## src/rtl/control_pipeline_if.sv

```systemverilog
// rtl/control_pipeline_if.sv - decode-side and pipeline-control signal bundle for control_pipeline
interface control_pipeline_if;
    // Decode-stage control words and register fields of the instruction in ID
    logic [1:0] de_control_in;
    logic [3:0] ex_control_in;
    logic [1:0] m_control_in;
    logic [1:0] wb_control_in;
    logic [4:0] id_rs;
    logic [4:0] id_rt;
    logic [4:0] id_rd;
    logic       branch_taken;

    // Stage control fields, forwarding selects and front-end hold/flush
    logic [3:0] ex_control_out;
    logic [1:0] mem_control_out;
    logic [1:0] wb_control_out;
    logic [4:0] wb_dest;
    logic [1:0] fwd_a;
    logic [1:0] fwd_b;
    logic       pc_write;
    logic       ifid_write;
    logic       ifid_flush;

    // Decode side: presents the ID instruction and observes hold/flush/forwarding
    modport master (
        output de_control_in, ex_control_in, m_control_in, wb_control_in,
        output id_rs, id_rt, id_rd, branch_taken,
        input  ex_control_out, mem_control_out, wb_control_out, wb_dest,
        input  fwd_a, fwd_b, pc_write, ifid_write, ifid_flush
    );

    // Control pipeline: owns all control state after decode
    modport slave (
        input  de_control_in, ex_control_in, m_control_in, wb_control_in,
        input  id_rs, id_rt, id_rd, branch_taken,
        output ex_control_out, mem_control_out, wb_control_out, wb_dest,
        output fwd_a, fwd_b, pc_write, ifid_write, ifid_flush
    );
endinterface

```

## src/rtl/control_pipeline.sv

```systemverilog
// rtl/control_pipeline.sv - ID/EX, EX/MEM, MEM/WB control registers with hazard stall, flush and forwarding
module control_pipeline (
    input  logic                clk,
    input  logic                rst_n,
    control_pipeline_if.slave   bus
);

    // Forwarding select encodings for the EX operand muxes
    localparam logic [1:0] FWD_REGFILE = 2'b00;
    localparam logic [1:0] FWD_EXMEM   = 2'b10;
    localparam logic [1:0] FWD_MEMWB   = 2'b01;

    // ID/EX stage register
    logic [3:0] idex_ex_q,   idex_ex_d;
    logic [1:0] idex_m_q,    idex_m_d;
    logic [1:0] idex_wb_q,   idex_wb_d;
    logic [4:0] idex_rs_q,   idex_rs_d;
    logic [4:0] idex_rt_q,   idex_rt_d;
    logic [4:0] idex_dest_q, idex_dest_d;

    // EX/MEM stage register
    logic [1:0] exmem_m_q,    exmem_m_d;
    logic [1:0] exmem_wb_q,   exmem_wb_d;
    logic [4:0] exmem_dest_q, exmem_dest_d;

    // MEM/WB stage register
    logic [1:0] memwb_wb_q,   memwb_wb_d;
    logic [4:0] memwb_dest_q, memwb_dest_d;

    // Hazard terms
    logic idex_writes_rs;
    logic idex_writes_rt;
    logic exmem_writes_rs;
    logic exmem_writes_rt;
    logic load_use_stall;
    logic branch_stall;
    logic stall;

    // Forwarding terms (compare against the operands of the instruction in EX)
    logic exmem_fwd_rs;
    logic exmem_fwd_rt;
    logic memwb_fwd_rs;
    logic memwb_fwd_rt;

    // A stage "writes r" only if it commits to the register file and r is not the zero register
    function automatic logic stage_writes(input logic       reg_write,
                                          input logic [4:0] dest,
                                          input logic [4:0] r);
        return reg_write && (dest == r) && (r != 5'd0);
    endfunction

    // Hazard detection against the instruction currently in ID
    always_comb begin
        idex_writes_rs  = stage_writes(idex_wb_q[1],  idex_dest_q,  bus.id_rs);
        idex_writes_rt  = stage_writes(idex_wb_q[1],  idex_dest_q,  bus.id_rt);
        exmem_writes_rs = stage_writes(exmem_wb_q[1], exmem_dest_q, bus.id_rs);
        exmem_writes_rt = stage_writes(exmem_wb_q[1], exmem_dest_q, bus.id_rt);

        // rt is always compared, even for immediate forms; an occasional false stall is harmless
        load_use_stall = idex_m_q[1] && (idex_writes_rs || idex_writes_rt);

        // Branches compare in ID, so any result not yet in the register file must be waited for.
        // MEM/WB needs no stall because the register file writes through to its read ports.
        branch_stall = bus.de_control_in[1] &&
                       (idex_writes_rs || idex_writes_rt ||
                        (exmem_m_q[1] && (exmem_writes_rs || exmem_writes_rt)));

        stall = load_use_stall || branch_stall;
    end

    // EX operand forwarding selects; the younger EX/MEM result has priority over MEM/WB
    always_comb begin
        // A load in EX/MEM has no data yet; that case was covered by the load-use stall
        exmem_fwd_rs = stage_writes(exmem_wb_q[1], exmem_dest_q, idex_rs_q) && !exmem_m_q[1];
        exmem_fwd_rt = stage_writes(exmem_wb_q[1], exmem_dest_q, idex_rt_q) && !exmem_m_q[1];
        memwb_fwd_rs = stage_writes(memwb_wb_q[1], memwb_dest_q, idex_rs_q);
        memwb_fwd_rt = stage_writes(memwb_wb_q[1], memwb_dest_q, idex_rt_q);

        bus.fwd_a = FWD_REGFILE;
        if (exmem_fwd_rs) begin
            bus.fwd_a = FWD_EXMEM;
        end else if (memwb_fwd_rs) begin
            bus.fwd_a = FWD_MEMWB;
        end

        bus.fwd_b = FWD_REGFILE;
        if (exmem_fwd_rt) begin
            bus.fwd_b = FWD_EXMEM;
        end else if (memwb_fwd_rt) begin
            bus.fwd_b = FWD_MEMWB;
        end
    end

    // Front-end hold and flush; a stalled branch never flushes, and nothing flushes while in reset
    always_comb begin
        bus.pc_write   = !stall;
        bus.ifid_write = !stall;
        bus.ifid_flush = rst_n && bus.de_control_in[1] && bus.branch_taken && !stall;
    end

    // Next state: ID/EX takes the decoded instruction or a bubble, later stages always advance
    always_comb begin
        idex_ex_d   = bus.ex_control_in;
        idex_m_d    = bus.m_control_in;
        idex_wb_d   = bus.wb_control_in;
        idex_rs_d   = bus.id_rs;
        idex_rt_d   = bus.id_rt;
        idex_dest_d = bus.ex_control_in[3] ? bus.id_rd : bus.id_rt;
        if (stall) begin
            idex_ex_d   = 4'd0;
            idex_m_d    = 2'd0;
            idex_wb_d   = 2'd0;
            idex_rs_d   = 5'd0;
            idex_rt_d   = 5'd0;
            idex_dest_d = 5'd0;
        end

        exmem_m_d    = idex_m_q;
        exmem_wb_d   = idex_wb_q;
        exmem_dest_d = idex_dest_q;

        memwb_wb_d   = exmem_wb_q;
        memwb_dest_d = exmem_dest_q;
    end

    // Stage registers; asynchronous reset empties the whole pipeline
    always_ff @(posedge clk or negedge rst_n) begin
        if (!rst_n) begin
            idex_ex_q    <= 4'd0;
            idex_m_q     <= 2'd0;
            idex_wb_q    <= 2'd0;
            idex_rs_q    <= 5'd0;
            idex_rt_q    <= 5'd0;
            idex_dest_q  <= 5'd0;
            exmem_m_q    <= 2'd0;
            exmem_wb_q   <= 2'd0;
            exmem_dest_q <= 5'd0;
            memwb_wb_q   <= 2'd0;
            memwb_dest_q <= 5'd0;
        end else begin
            idex_ex_q    <= idex_ex_d;
            idex_m_q     <= idex_m_d;
            idex_wb_q    <= idex_wb_d;
            idex_rs_q    <= idex_rs_d;
            idex_rt_q    <= idex_rt_d;
            idex_dest_q  <= idex_dest_d;
            exmem_m_q    <= exmem_m_d;
            exmem_wb_q   <= exmem_wb_d;
            exmem_dest_q <= exmem_dest_d;
            memwb_wb_q   <= memwb_wb_d;
            memwb_dest_q <= memwb_dest_d;
        end
    end

    // Stage control fields seen by the datapath
    always_comb begin
        bus.ex_control_out  = idex_ex_q;
        bus.mem_control_out = exmem_m_q;
        bus.wb_control_out  = memwb_wb_q;
        bus.wb_dest         = memwb_dest_q;
    end

endmodule

```

## src/flat_wrapper.sv

```systemverilog
// flat-port wrapper written by rule: the top's interface ports become plain ports
module control_pipeline_flat 
  (clk, rst_n, bus_de_control_in, bus_ex_control_in, bus_m_control_in, bus_wb_control_in, bus_id_rs, bus_id_rt, bus_id_rd, bus_branch_taken, bus_ex_control_out, bus_mem_control_out, bus_wb_control_out, bus_wb_dest, bus_fwd_a, bus_fwd_b, bus_pc_write, bus_ifid_write, bus_ifid_flush);
  control_pipeline_if bus_i ();
  input  logic clk;
  input  logic rst_n;
  input wire logic [$bits(bus_i.de_control_in)-1:0] bus_de_control_in;
  input wire logic [$bits(bus_i.ex_control_in)-1:0] bus_ex_control_in;
  input wire logic [$bits(bus_i.m_control_in)-1:0] bus_m_control_in;
  input wire logic [$bits(bus_i.wb_control_in)-1:0] bus_wb_control_in;
  input wire logic [$bits(bus_i.id_rs)-1:0] bus_id_rs;
  input wire logic [$bits(bus_i.id_rt)-1:0] bus_id_rt;
  input wire logic [$bits(bus_i.id_rd)-1:0] bus_id_rd;
  input wire logic [$bits(bus_i.branch_taken)-1:0] bus_branch_taken;
  output wire logic [$bits(bus_i.ex_control_out)-1:0] bus_ex_control_out;
  output wire logic [$bits(bus_i.mem_control_out)-1:0] bus_mem_control_out;
  output wire logic [$bits(bus_i.wb_control_out)-1:0] bus_wb_control_out;
  output wire logic [$bits(bus_i.wb_dest)-1:0] bus_wb_dest;
  output wire logic [$bits(bus_i.fwd_a)-1:0] bus_fwd_a;
  output wire logic [$bits(bus_i.fwd_b)-1:0] bus_fwd_b;
  output wire logic [$bits(bus_i.pc_write)-1:0] bus_pc_write;
  output wire logic [$bits(bus_i.ifid_write)-1:0] bus_ifid_write;
  output wire logic [$bits(bus_i.ifid_flush)-1:0] bus_ifid_flush;
  assign bus_i.de_control_in = bus_de_control_in;
  assign bus_i.ex_control_in = bus_ex_control_in;
  assign bus_i.m_control_in = bus_m_control_in;
  assign bus_i.wb_control_in = bus_wb_control_in;
  assign bus_i.id_rs = bus_id_rs;
  assign bus_i.id_rt = bus_id_rt;
  assign bus_i.id_rd = bus_id_rd;
  assign bus_i.branch_taken = bus_branch_taken;
  assign bus_ex_control_out = bus_i.ex_control_out;
  assign bus_mem_control_out = bus_i.mem_control_out;
  assign bus_wb_control_out = bus_i.wb_control_out;
  assign bus_wb_dest = bus_i.wb_dest;
  assign bus_fwd_a = bus_i.fwd_a;
  assign bus_fwd_b = bus_i.fwd_b;
  assign bus_pc_write = bus_i.pc_write;
  assign bus_ifid_write = bus_i.ifid_write;
  assign bus_ifid_flush = bus_i.ifid_flush;
  control_pipeline u_core (.clk(clk), .rst_n(rst_n), .bus(bus_i));
endmodule
```

## config.mk

```make
export PLATFORM = ihp-sg13g2
export DESIGN_NAME = control_pipeline_flat
export DESIGN_NICKNAME = d
export VERILOG_FILES = /design/src/rtl/control_pipeline_if.sv /design/src/rtl/control_pipeline.sv /design/src/flat_wrapper.sv
export SDC_FILE = /design/constraint.sdc
export NUM_CORES = 1
export LEC_CHECK = 0
export BUFFER_PORTS_ARGS = -buffer_cell sg13g2_buf_4
export CAP_MARGIN = 10
export CORE_MARGIN = 18
export CORE_UTILIZATION = 45
export CTS_CLUSTER_DIAMETER = 60
export DETAILED_ROUTE_END_ITERATION = 10
export MAX_ROUTING_LAYER = Metal4
export PLACE_DENSITY = 0.8
export SLEW_MARGIN = 20
export SYNTH_ARGS = -nofsm -noshare
export SYNTH_HDL_FRONTEND = slang
export SYNTH_SLANG_ARGS = --single-unit
```

## constraint.sdc

```tcl
create_clock -name clk -period 3.4 [get_ports clk]
set_input_delay 0.85 -clock clk [delete_from_list [all_inputs] [get_ports clk]]
set_output_delay 0.85 -clock clk [all_outputs]
set_load 0.005 [all_outputs]
```

# Word level (Yosys, flattened, before mapping)
# Index checks and enable logic that the tools add are counted.
[totals]
reg_bits = 39
inputBits = 28
output_inout_bits = 20
[classes]
eq_ne = 8
n_mux = 11
reduce_logical = 34
[op_table]
columns = ["op", "n"]
rows = [
  ["== test 5 bit", 8],
  ["logical AND 1 bit", 24],
  ["2-to-1 mux 5 bit", 4],
  ["nonzero test 5 bit", 4],
  ["2-to-1 mux 2 bit", 4],
  ["logical OR 1 bit", 4],
  ["2-to-1 mux 4 bit", 1],
  ["logical NOT 1 bit", 2],
  ["2-to-1 mux 1 bit", 2],
]

# Longest topological paths before layout
# Gate-level depths: netlist (run 1).
[depth]
depth_word = 10
mapped_depth = 7
depth_no_buf = 5

# Least setup slack after synthesis (run 1)
# OpenSTA, ideal clock, no wires.
[synth_timing]
path_type = "input to output"
start = "input bus_id_rt[0]"
end = "output bus_pc_write"
t_arrival_ns = 1.597
required_time_ns = 2.550
path_slack_ns = 0.953
cell_stages = 7
cell_sequence = "xor2_1 > nor3_2 > nand4_1 > a21oi_2 > buf_8 > nor2_2 > buf_1"
[synth_via]
elab_chain_len = 9
[synth_rtl]
columns = ["element", "line", "source"]
rows = [
  ["start, declared", "flat_wrapper.sv:12", "input wire logic [$bits(bus_i.id_rt)-1:0] bus_id_rt;"],
  ["== test 5 bit", "control_pipeline.sv:49", "return reg_write && (dest == r) && (r != 5'd0);"],
  ["logical AND 1 bit (2 in series)", "control_pipeline.sv:49", ""],
  ["logical OR 1 bit", "control_pipeline.sv:66", "(exmem_m_q[1] && (exmem_writes_rs || exmem_writes_rt)));"],
  ["logical AND 1 bit", "control_pipeline.sv:66", ""],
  ["logical OR 1 bit", "control_pipeline.sv:65", "(idex_writes_rs || idex_writes_rt ||"],
  ["logical AND 1 bit", "control_pipeline.sv:64", "branch_stall = bus.de_control_in[1] &&"],
  ["logical OR 1 bit (*)", "control_pipeline.sv:68", "stall = load_use_stall || branch_stall;"],
  ["logical NOT 1 bit (*)", "--", ""],
  ["end, declared", "flat_wrapper.sv:21", "output wire logic [$bits(bus_i.pc_write)-1:0] bus_pc_write;"],
]
# Mark *: on every way between the ends. The rest lies on a longest branch, timed or not.

# Worst setup path in the final report (run 1)
[layout_timing]
start = "input bus_id_rt[1]"
end = "output bus_ifid_flush"
[layout_via]
elab_chain_len = 10
[layout_rtl]
columns = ["element", "line", "source"]
rows = [
  ["== test 5 bit", "control_pipeline.sv:49", ""],
  ["logical AND 1 bit (2 in series)", "control_pipeline.sv:49", ""],
  ["logical OR 1 bit", "control_pipeline.sv:66", ""],
  ["logical AND 1 bit", "control_pipeline.sv:66", ""],
  ["logical OR 1 bit", "control_pipeline.sv:65", ""],
  ["logical AND 1 bit", "control_pipeline.sv:64", ""],
  ["logical OR 1 bit (*)", "control_pipeline.sv:68", ""],
  ["logical NOT 1 bit (*)", "control_pipeline.sv:98", "bus.ifid_flush = rst_n && bus.de_control_in[1] && bus.branch_taken && !stall;"],
  ["logical AND 1 bit (*)", "control_pipeline.sv:98", ""],
  ["end, declared", "flat_wrapper.sv:23", "output wire logic [$bits(bus_i.ifid_flush)-1:0] bus_ifid_flush;"],
]
# Marked as above.

==> flow_summary_export.csv, run 1 <==
group,metric,value,unit
flow_run,drv_cap,0,
worst_setup_path,crit_end,"bus_ifid_flush",
power_and_ir_drop,power_density,229,nW/um^2
synthesis,synth_seq_cells,39,
grt,grt_pass1_wl,9570,um
synthesis,synth_comb_area_leader,"simple AND/OR/NAND/NOR gates",
sta,final.setup.tns,0,ns
detailed_routing,wl,6000,um
synthesis,netlist_area,3510,um^2
clock_network,cts_max_path_buffers,2,
die,dieArea,15500,um^2
synthesis,synth_warnings,1,
synthesis,netlist_instances,171,
sta,tightestPinTransition,0.234,ns
clock_network,clk_root_buffer_cell,"buf_4",
grt,grt_max_degree,9,
grt,antenna_found_initial,0,
final_layout,fin_area,4280,um^2
clock_network,cts_setup_buffers,0,
clock_network,cts_buffers,9,
sta,drv_fanout,0,
clock_network,worstSkewPairLatency,0.23,ns
hold_path,hp-class,"flop to flop",
final_layout,seq_area,1910,um^2
sta,finalClockSkew,0.00334,ns
clock_network,post_cts.resized_instances,0,
worst_setup_path,crit_slowest_cell,"nand3_1",
worst_setup_path,r2r_slack,1.87,ns
detailed_routing,avgRoutedWirePerCell,26.0,um
placement,place_congestion,0.643,
final_layout,area_growth,21.8,%
power_and_ir_drop,finalPower,980,uW
sta,timing.final.hold_violations,0,
final_layout,fillers,423,
grt,grt_usage,0.0807,
worst_setup_path,cp.required,2.55,ns
sta,relSlewSlack,0.907,
placement,port-buffer-count,46,
grt,overflow,0,
die,taps,0,
power_and_ir_drop,ir_worst_vdd,1.87,mV
worst_setup_path,worst-r2r-cell-count,7,
die,fp.dieH,124,um
synthesis,synth_seq_area_share,0.544,
die,start_util,0.460,
final_layout,antenna_cells,0,
grt,grt_pass1_vias,1431,
sta,rsz0062_at_grt,"false",
worst_setup_path,crit_chain,"buf_4, nor3_1, nand3_1, nand4_1, a21oi_2, nor3_1, buf_4",
die,rows,23,
worst_setup_path,worst_path_largest_cell_delay,0.16,ns
placement,hpwl,4750,um
die,fp.dieW,124,um
placement,placed_area,4150,um^2
sta,fin_crit,2.59,ns
worst_setup_path,cp-startpoint,"bus_id_rt[1]",
run_status,status,"complete, no violations",
detailed_routing,ant_nets,0,
clock_network,clk_pin_slew,0.04,ns
clock_network,cts_hold_buf,0,
clock_network,clock-sinks,39,
detailed_routing,viasPerCell,5.50,
synthesis,ys_types,19,
power_and_ir_drop,p_leak,237,nW
sta,fin_crit_sh,0.762,
detailed_routing,via_count,1270,
final_layout,layout-drive-gt1-share,0.351,
sta,setup_viol,0,
die,pin_count,48,
clock_network,cts_tree,"done",
detailed_routing,drt-pass1-iter-count,4,
worst_setup_path,criticalPathCategory,"primary input to primary output",
synthesis,syn_area_per_cell,20.6,um^2
worst_setup_path,startpoint_type,"primary input",
worst_setup_path,worst_r2r_endpoint,"u_core.exmem_dest_d[4]$_DFF_PN0_",
detailed_routing,drc,0,
worst_setup_path,r2r_start,"u_core.exmem_dest_q[3]$_DFF_PN0_",
sta,fmax,386,MHz
worst_setup_path,arrival,1.74,ns
synthesis,synth_xor_area_frac,0.165,
worst_setup_path,path_max_fanout,7,
final_layout,multiInputGateArea,1390,um^2
clock_network,htree_levels,3,
worst_setup_path,cp-end-kind,"primary output",
synthesis,synth.area.mux_share,0,
die,core_area,7640,um^2
detailed_routing,drt_iter0_drc,80,
synthesis,synth-simple-area-share,0.207,
final_layout,final_nets,260,
sta,slew_violations,0,
synthesis,synth_compound_area_frac,0.0237,
synthesis,syn_nets,199,
-- power by group --
part | internal [mW] | switching [mW]
registers | 0.649 | 0.0236
logic | 0.0667 | 0.0453
clock network | 0.0976 | 0.0974
-- per-layer routing --
metal	global-route usage	routed length [um]	vias up
Metal5	-	0	-
Metal4	0	9	0
Metal3	0.0853	2460	2
Metal2	0.155	3520	541
Metal1	-	-	727
-- cells in the final DEF (no fill, tap or decap), types with 6 or more instances in the layout --
| cell type | Yosys | layout |
|---|---|---|
| nand4_1 | 8 | 8 |
| buf_4 | 0 | 55 |
| xor2_1 | 14 | 14 |
| nor4_1 | 6 | 6 |
| xnor2_1 | 26 | 26 |
| nor3_2 | 23 | 23 |
| buf_1 | 3 | 11 |
| inv_1 | 18 | 19 |
| nor3_1 | 7 | 7 |
| dfrbpq_1 | 39 | 39 |
-- critical path: cells and delay by family --
kind | cells | cell delay, ns
buffers and inverters | 2 | 0.20
and+or+nand+nor | 4 | 0.55
AOI/OAI and AO/OA | 1 | 0.15
-- kinds of logic after synthesis --
logic type	Yosys count
AND/OR/NAND/NOR	59
AO/OA/AOI/OAI	8
buffers and inverters	25
flip-flops	39
XOR/XNOR	40
-- final cells by class --
cell class,instances,area share
Timing Repair Buffer,57,0.175
Sequential cell,39,0.446
Inverter,18,0.0229
Clock buffer,9,0.0305
Multi-Input combinational cell,107,0.325
Clock inverter,1,0.00127
-- stage by stage --
stage	std cells	worst slack [ns]	util	hold WS (ns)
floorplan	171	0.953	-	0.184
global placement	221	0.838	0.543	0.184
detailed placement	221	0.816	0.543	0.184
CTS	231	0.817	0.561	0.196
global route	231	0.765	0.561	0.202
finish	231	0.809	0.561	0.196
-- sequential cells by signal (all words and copies together) (netlist names) --
signal	count
u_core.exmem_wb_q	2
u_core.bus.mem_control_out	2
u_core.exmem_dest_d	5
u_core.idex_rt_q	5
u_core.bus.wb_dest	5
u_core.bus.ex_control_out	4
u_core.bus.wb_control_out	2
u_core.exmem_m_d	2
u_core.idex_rs_q	5
u_core.exmem_wb_d	2
u_core.exmem_dest_q	5
-- worst min path at each step --
stage,start,to,slack (ns),depth (start not counted)
6_report,u_core.exmem_wb_d[0]$_DFF_PN0_,u_core.exmem_wb_q[0]$_DFF_PN0_,0.20,0
4_1_cts,u_core.exmem_wb_q[0]$_DFF_PN0_,u_core.bus.wb_control_out[0]$_DFF_PN0_,0.20,0
5_1_grt,u_core.exmem_wb_d[0]$_DFF_PN0_,u_core.exmem_wb_q[0]$_DFF_PN0_,0.20,0
3_3_place_gp,u_core.exmem_wb_q[0]$_DFF_PN0_,u_core.bus.wb_control_out[0]$_DFF_PN0_,0.18,0
2_1_floorplan,u_core.exmem_m_d[0]$_DFF_PN0_,u_core.bus.mem_control_out[0]$_DFF_PN0_,0.18,0
3_5_place_dp,u_core.exmem_wb_q[0]$_DFF_PN0_,u_core.bus.wb_control_out[0]$_DFF_PN0_,0.18,0
-- cell usage after synthesis --
cell type  number  area (um^2)
inv_1          18         98.0
nor3_2         23          376
a21oi_2         2         29.0
nand4_1         8         87.1
nor4_1          6         65.3
xor2_1         14          203
o21ai_1         1         9.07
nor2b_1         2         18.1
xnor2_1        26          377
buf_8           4         94.3
dfrbpq_1       39         1910
a21oi_1         5         45.4
nand2_1         2         14.5
nor3_1          7         63.5
nand2b_1        1         9.07
and2_1          5         45.4
buf_1           3         21.8
nor2_2          1         10.9
nand3_1         4         36.3
(Power assumes the default switching activity.)
==> inputs of run 2 (changes only) <==
--- a/config.mk
+++ b/config.mk
@@ -5,6 +5,7 @@
 export SDC_FILE = /design/constraint.sdc
 export NUM_CORES = 1
 export LEC_CHECK = 0
+export ABC_AREA = 1
 export BUFFER_PORTS_ARGS = -buffer_cell sg13g2_buf_4
 export CAP_MARGIN = 10
 export CORE_MARGIN = 18
==> constraint.sdc (replaced) <==
create_clock -name clk -period 2.4 [get_ports clk]
set_input_delay 0.6 -clock clk [delete_from_list [all_inputs] [get_ports clk]]
set_output_delay 0.6 -clock clk [all_outputs]
set_load 0.005 [all_outputs]
==> run 2 against run 1 <==
Against the previous run:
- first-iteration DRC count up 11%
- critical path type unchanged
- worst hold slack lost 0.00051 ns
- die area shrank 0.33%
- worst setup slack worse by 0.44 ns
- critical endpoint unchanged
- non-clock buffer count is 3 lower
- power grew 42%
- routed wire length shrank 2.1%
- clock power grew 38%
- largest cell class unchanged
==> flow_summary_export.csv, run 2 <==
group,metric,value,unit
run_status,status,"complete, no violations",
clock_network,cts_setup_buffers,0,
sta,tightestPinTransition,0.262,ns
die,rows,23,
flow_run,drv_cap,0,
sta,setup_viol,0,
synthesis,synth_top_cell_by_area,"dfrbpq_1",
grt,overflow,0,
clock_network,post_cts.resized_instances,0,
final_layout,layout-drive-gt1-share,0.327,
sta,relSlewSlack,0.895,
power_and_ir_drop,finalPower,1.40,mW
sta,fin_crit_sh,0.847,
detailed_routing,viasPerCell,5.37,
worst_setup_path,cp.required,1.80,ns
sta,slew_violations,0,
detailed_routing,via_count,1365,
final_layout,instances_no_fill,254,
final_layout,fin_util,0.561,
final_layout,area_growth,22.5,%
synthesis,syn_area_per_cell,17.9,um^2
clock_network,worstSkewPairLatency,0.22,ns
placement,placed_area,4150,um^2
sta,timing.final.hold_violations,0,
sta,fin_crit,2.03,ns
clock_network,cts_hold_buf,0,
synthesis,synthTopCellsByArea,"dfrbpq_1, xnor2_1, nor2_2",
synthesis,synth_common_cells,"dfrbpq_1, xnor2_1, nand2_1",
sta,final.setup.tns,0,ns
hold_path,hp-class,"flop to flop",
worst_setup_path,cp-end-kind,"primary output",
sta,fin_hold_ws,0.196,ns
final_layout,final_nets,283,
worst_setup_path,criticalPathCategory,"primary input to primary output",
synthesis,syn_nets,223,
clock_network,clk_root_buffer_cell,"buf_4",
detailed_routing,drt-pass1-iter-count,4,
die,start_util,0.458,
worst_setup_path,arrival,1.43,ns
grt,grt_max_degree,9,
placement,pre_cts_ws,0.348,ns
placement,hpwl,4790,um
synthesis,synth_warnings,1,
clock_network,cts_tree,"done",
synthesis,netlist_area,3500,um^2
detailed_routing,drt_iter0_drc,89,
synthesis,netlist_instances,195,
final_layout,fillers,431,
synthesis,synth_seq_cells,39,
final_layout,final_common_cell,"buf_4",
die,fp.dieH,124,um
worst_setup_path,startpoint_type,"primary input",
detailed_routing,wl,5870,um
power_and_ir_drop,ir_worst_vdd,2.67,mV
grt,grt_pass1_wl,9500,um
grt,grt_pass1_vias,1433,
detailed_routing,ant_nets,0,
clock_network,cts_buffers,9,
clock_network,htree_levels,3,
synthesis,synth_seq_area_share,0.546,
worst_setup_path,path_max_fanout,8,
synthesis,synth_top_cell_area_share,0.546,
placement,place_congestion,0.616,
detailed_routing,avgRoutedWirePerCell,23.1,um
power_and_ir_drop,p_leak,236,nW
clock_network,clk_pin_slew,0.04,ns
sta,rsz0062_at_grt,"false",
die,pin_count,48,
placement,port-buffer-count,46,
clock_network,clock-sinks,39,
grt,grt_usage,0.0792,
die,dieArea,15400,um^2
sta,finalClockSkew,0.00403,ns
placement,placed_cells,244,
die,core_area,7640,um^2
clock_network,cts_max_path_buffers,2,
final_layout,antenna_cells,0,
sta,drv_fanout,0,
synthesis,ys_types,24,
sta,worst_slack,0.366,ns
die,fp.dieW,124,um
final_layout,fin_area,4290,um^2
power_and_ir_drop,power_density,326,nW/um^2
die,taps,0,
grt,antenna_found_initial,0,
final_layout,final_cell_mix,"buf_4, dfrbpq_1, xnor2_1",
synthesis,yosys_most_used_dff,"dfrbpq_1",
detailed_routing,drc,0,
synthesis,yosysMostFrequentCell,"dfrbpq_1",
sta,fmax,492,MHz
-- run 2: cell types whose count changed in the layout (fill, tap and decap cells not counted), moves of 5 or more --
cell | previous run | this run
nor3_2 | 23 | 0
nand2_1 | 2 | 18
nor2b_1 | 2 | 16
nor2_2 | 1 | 14
nand2b_1 | 1 | 10
o21ai_1 | 1 | 8
inv_1 | 19 | 13
nor2_1 | 0 | 6
xnor2_1 | 26 | 20
a21oi_1 | 5 | 0
and2_1 | 5 | 0
nand3_1 | 4 | 9
nor4_1 | 6 | 1
xor2_1 | 14 | 9
-- run 2: cell families after synthesis --
| kind of cell | Yosys count | synth area share |
|---|---|---|
| AOI/OAI and AO/OA | 14 | 0.0425 |
| xor gates and xnor gates | 29 | 0.120 |
| buffers and inverters | 25 | 0.0628 |
| DFF | 39 | 0.546 |
| and+or+nand+nor | 88 | 0.228 |
-- run 2: per-layer routing --
| layer | share of wire | track usage | wire (um) |
|---|---|---|---|
| Metal2 | 0.58 | 0.156 | 3400 |
| Metal3 | 0.41 | 0.0810 | 2380 |
| Metal4 | 0.015 | 0 | 86 |
| Metal5 | 0 | - | 0 |
-- run 2: power breakdown --
part / internal (mW) / switching (mW)
logic: 0.0984 / 0.0740
clock network: 0.138 / 0.131
registers: 0.919 / 0.0341
total: 1.16 / 0.240
-- run 2: final timing paths --
path | to | from | cells past startpoint | slack [ns]
setup / recovery | bus_ifid_flush | bus_id_rt[4] | 11 | 0.37
hold / removal | u_core.bus.wb_control_out[0]$_DFF_PN0_ | u_core.exmem_wb_q[0]$_DFF_PN0_ | 0 | 0.20
setup reg to reg | u_core.exmem_m_d[0]$_DFF_PN0_ | u_core.exmem_dest_q[3]$_DFF_PN0_ | 8 | 1.14
hold reg to reg | u_core.bus.wb_control_out[0]$_DFF_PN0_ | u_core.exmem_wb_q[0]$_DFF_PN0_ | 0 | 0.20
max in group asynchronous | u_core.exmem_dest_d[4]$_DFF_PN0_ | rst_n | 4 | 1.04
min in group asynchronous | u_core.idex_rs_q[3]$_DFF_PN0_ | rst_n | 1 | 0.58
-- run 2: worst max-delay path, stage by stage --
cell	delay, ns
buf_4	0.07
inv_4	0.03
nand3_1	0.09
nor2_2	0.07
nor2_1	0.05
nand2_2	0.04
a21oi_2	0.06
nor2_2	0.23
inv_8	0.06
nor2_2	0.05
buf_4	0.09
-- run 2: cell type report --
| cell class | count | area, um^2 | area share |
|---|---|---|---|
| inverters | 20 | 145 | 0.0339 |
| clock inverters | 1 | 5.44 | 0.00127 |
| flip-flops and latches | 39 | 1910 | 0.446 |
| repair buffers | 54 | 726 | 0.169 |
| multi-input cells | 131 | 1370 | 0.319 |
| clock buffers | 9 | 131 | 0.0305 |
==> inputs of run 3 (changes only) <==
--- a/config.mk
+++ b/config.mk
@@ -13,7 +13,7 @@
 export CTS_CLUSTER_DIAMETER = 60
 export DETAILED_ROUTE_END_ITERATION = 10
 export MAX_ROUTING_LAYER = Metal4
-export PLACE_DENSITY = 0.8
+export PLACE_DENSITY = 0.83
 export SLEW_MARGIN = 20
 export SYNTH_ARGS = -nofsm -noshare
 export SYNTH_HDL_FRONTEND = slang
==> constraint.sdc (replaced) <==
create_clock -name clk -period 1.8 [get_ports clk]
set_input_delay 0.45 -clock clk [delete_from_list [all_inputs] [get_ports clk]]
set_output_delay 0.45 -clock clk [all_outputs]
set_load 0.005 [all_outputs]
==> run 3 against run 2 <==
Against the previous run:
- core utilization up 0.19 points
- routed wire length fell by 2.4%
- worst setup slack worse by 0.23 ns
- register-to-register slack got worse by 0.56 ns
- clock power up 34%
- cell area is 0.34% higher
- clock skew grew 0.0011 ns
- first-iteration DRC count is 16% lower
- power rose by 33%
- worst hold slack worse by 0.00062 ns
- critical endpoint unchanged
==> flow_summary_export.csv, run 3 (synthesis gave the netlist of run 2 again) <==
group,metric,value,unit
worst_setup_path,r2r_start,"u_core.exmem_dest_q[2]$_DFF_PN0_",
run_status,status,"complete, no violations",
clock_network,cts_buffers,9,
sta,fin_crit_sh,0.927,
detailed_routing,drc,0,
detailed_routing,drt-pass1-iter-count,4,
detailed_routing,viasPerCell,5.30,
clock_network,cts_hold_buf,0,
grt,overflow,0,
sta,rsz0062_at_grt,"false",
power_and_ir_drop,pwr-share-comb,0.123,
power_and_ir_drop,switching_share,0.172,
grt,use_metal2,0.144,
final_layout,fillers,414,
grt,grt_pass1_wl,9370,um
sta,setup_viol,0,
power_and_ir_drop,p_leak,237,nW
clock_network,post_cts.resized_instances,0,
worst_setup_path,crit_chain,"buf_4, inv_4, nand3_1, nor2_2, nor2_1, nand2_2, a21oi_2, nor2_2, inv_8, nor2_2, buf_4",
final_layout,instances_no_fill,256,
placement,hpwl,4680,um
sta,fin_crit,1.67,ns
sta,slew_violations,0,
sta,drv_fanout,0,
grt,top_usage_layer,"Metal2",
power_and_ir_drop,p_int,1.54,mW
grt,grt_usage,0.0781,
placement,place_congestion,0.612,
placement,placed_cells,246,
worst_setup_path,critical_path.most_common_cell,"nor2_2",
hold_path,hold_depth,0,
power_and_ir_drop,power_density,433,nW/um^2
sta,final.setup.tns,0,ns
flow_run,drv_cap,0,
power_and_ir_drop,power_switching,320,uW
detailed_routing,avgRoutedWirePerCell,22.4,um
clock_network,cts_tree,"done",
worst_setup_path,worst_r2r_endpoint,"u_core.idex_rs_q[3]$_DFF_PN0_",
worst_setup_path,cp-end-kind,"primary output",
power_and_ir_drop,ir_worst_vdd,2.94,mV
grt,metal3_usage,0.0871,
grt,grt_pass1_vias,1483,
worst_setup_path,cp.required,1.35,ns
worst_setup_path,criticalPathCategory,"primary input to primary output",
clock_network,htree_levels,3,
worst_setup_path,crit_slowest_cell,"nor2_2",
worst_setup_path,r2r_slack,0.58,ns
die,core_area,7640,um^2
clock_network,cts_max_path_buffers,2,
placement,port-buffer-count,46,
sta,tightestPinTransition,0.230,ns
hold_path,hp-class,"flop to flop",
sta,fmax,599,MHz
worst_setup_path,worst-r2r-cell-count,9,
clock_network,worstSkewPairLatency,0.22,ns
detailed_routing,via_count,1356,
grt,grt_max_degree,9,
die,rows,23,
worst_setup_path,crit_family,"simple AND/OR/NAND/NOR gates",
final_layout,final_cell_mix,"buf_4, dfrbpq_1, xnor2_1",
sta,finalClockSkew,0.00516,ns
sta,relSlewSlack,0.908,
final_layout,layout-drive-gt1-share,0.324,
placement,pre_cts_ws,0.105,ns
die,taps,0,
sta,timing.final.hold_violations,0,
power_and_ir_drop,finalPower,1.86,mW
hold_path,worstHoldEndpoint,"u_core.bus.mem_control_out[0]$_DFF_PN0_",
hold_path,min_from,"u_core.exmem_m_d[0]$_DFF_PN0_",
worst_setup_path,arrival,1.22,ns
power_and_ir_drop,clock_power_share,0.194,
die,pin_count,48,
detailed_routing,ant_nets,0,
clock_network,clk_pin_slew,0.04,ns
die,dieArea,15400,um^2
final_layout,antenna_cells,0,
worst_setup_path,worst_path_largest_cell_delay,0.17,ns
clock_network,cts_setup_buffers,0,
final_layout,final_common_cell,"buf_4",
worst_setup_path,startpoint_type,"primary input",
clock_network,clock-sinks,39,
grt,grtUsagemetal4,0,
detailed_routing,wl,5730,um
final_layout,area_growth,22.9,%
grt,antenna_found_initial,0,
sta,worst_slack,0.132,ns
detailed_routing,drt_iter0_drc,75,
die,start_util,0.458,
worst_setup_path,crit_buf_inv,4,
die,fp.dieW,124,um
worst_setup_path,path_max_fanout,5,
clock_network,clk_root_buffer_cell,"buf_4",
die,fp.dieH,124,um
power_and_ir_drop,power_frac_seq,0.683,
final_layout,final_nets,285,
-- run 3: worst max path at each step --
stage,start,end,depth (start not counted)
final,bus_id_rt[4],bus_ifid_flush,11
after global routing,bus_id_rt[4],bus_ifid_flush,11
after CTS,bus_id_rt[4],bus_ifid_flush,11
after detailed placement,bus_id_rt[4],bus_ifid_flush,11
after global placement,bus_id_rt[4],bus_ifid_flush,11
after floorplan,bus_id_rt[4],bus_ifid_flush,10
-- run 3: area by class of cell --
cell class                      count  area [um^2]  share of cell area
Sequential cell                    39         1910               0.444
Multi-Input combinational cell    131         1370               0.318
Timing Repair Buffer               56          740               0.172
Inverter                           20          145              0.0338
Clock buffer                        9          131              0.0304
Clock inverter                      1         5.44             0.00127
-- run 3: routing by layer --
metal / wire length, um / vias up
Metal5: 0 / -
Metal4: 165 / 0
Metal3: 2430 / 31
Metal2: 3130 / 553
Metal1: - / 772
-- run 3: power groups by stage --
stage,logic [mW],registers [mW],clock network [mW]
after floorplan,0.129,1.27,0
after global placement,0.224,1.28,0
after detailed placement,0.231,1.28,0
after CTS,0.232,1.27,0.372
after global routing,0.255,1.28,0.404
final,0.229,1.27,0.361
-- run 3: through the flow --
stage	utilization	hold slack (ns)	instance area, um^2
final	0.563	0.195	4300
after global routing	0.563	0.200	4300
after CTS	0.563	0.196	4300
after detailed placement	0.545	0.185	4160
after global placement	0.545	0.184	4160
after floorplan	-	0.184	3500
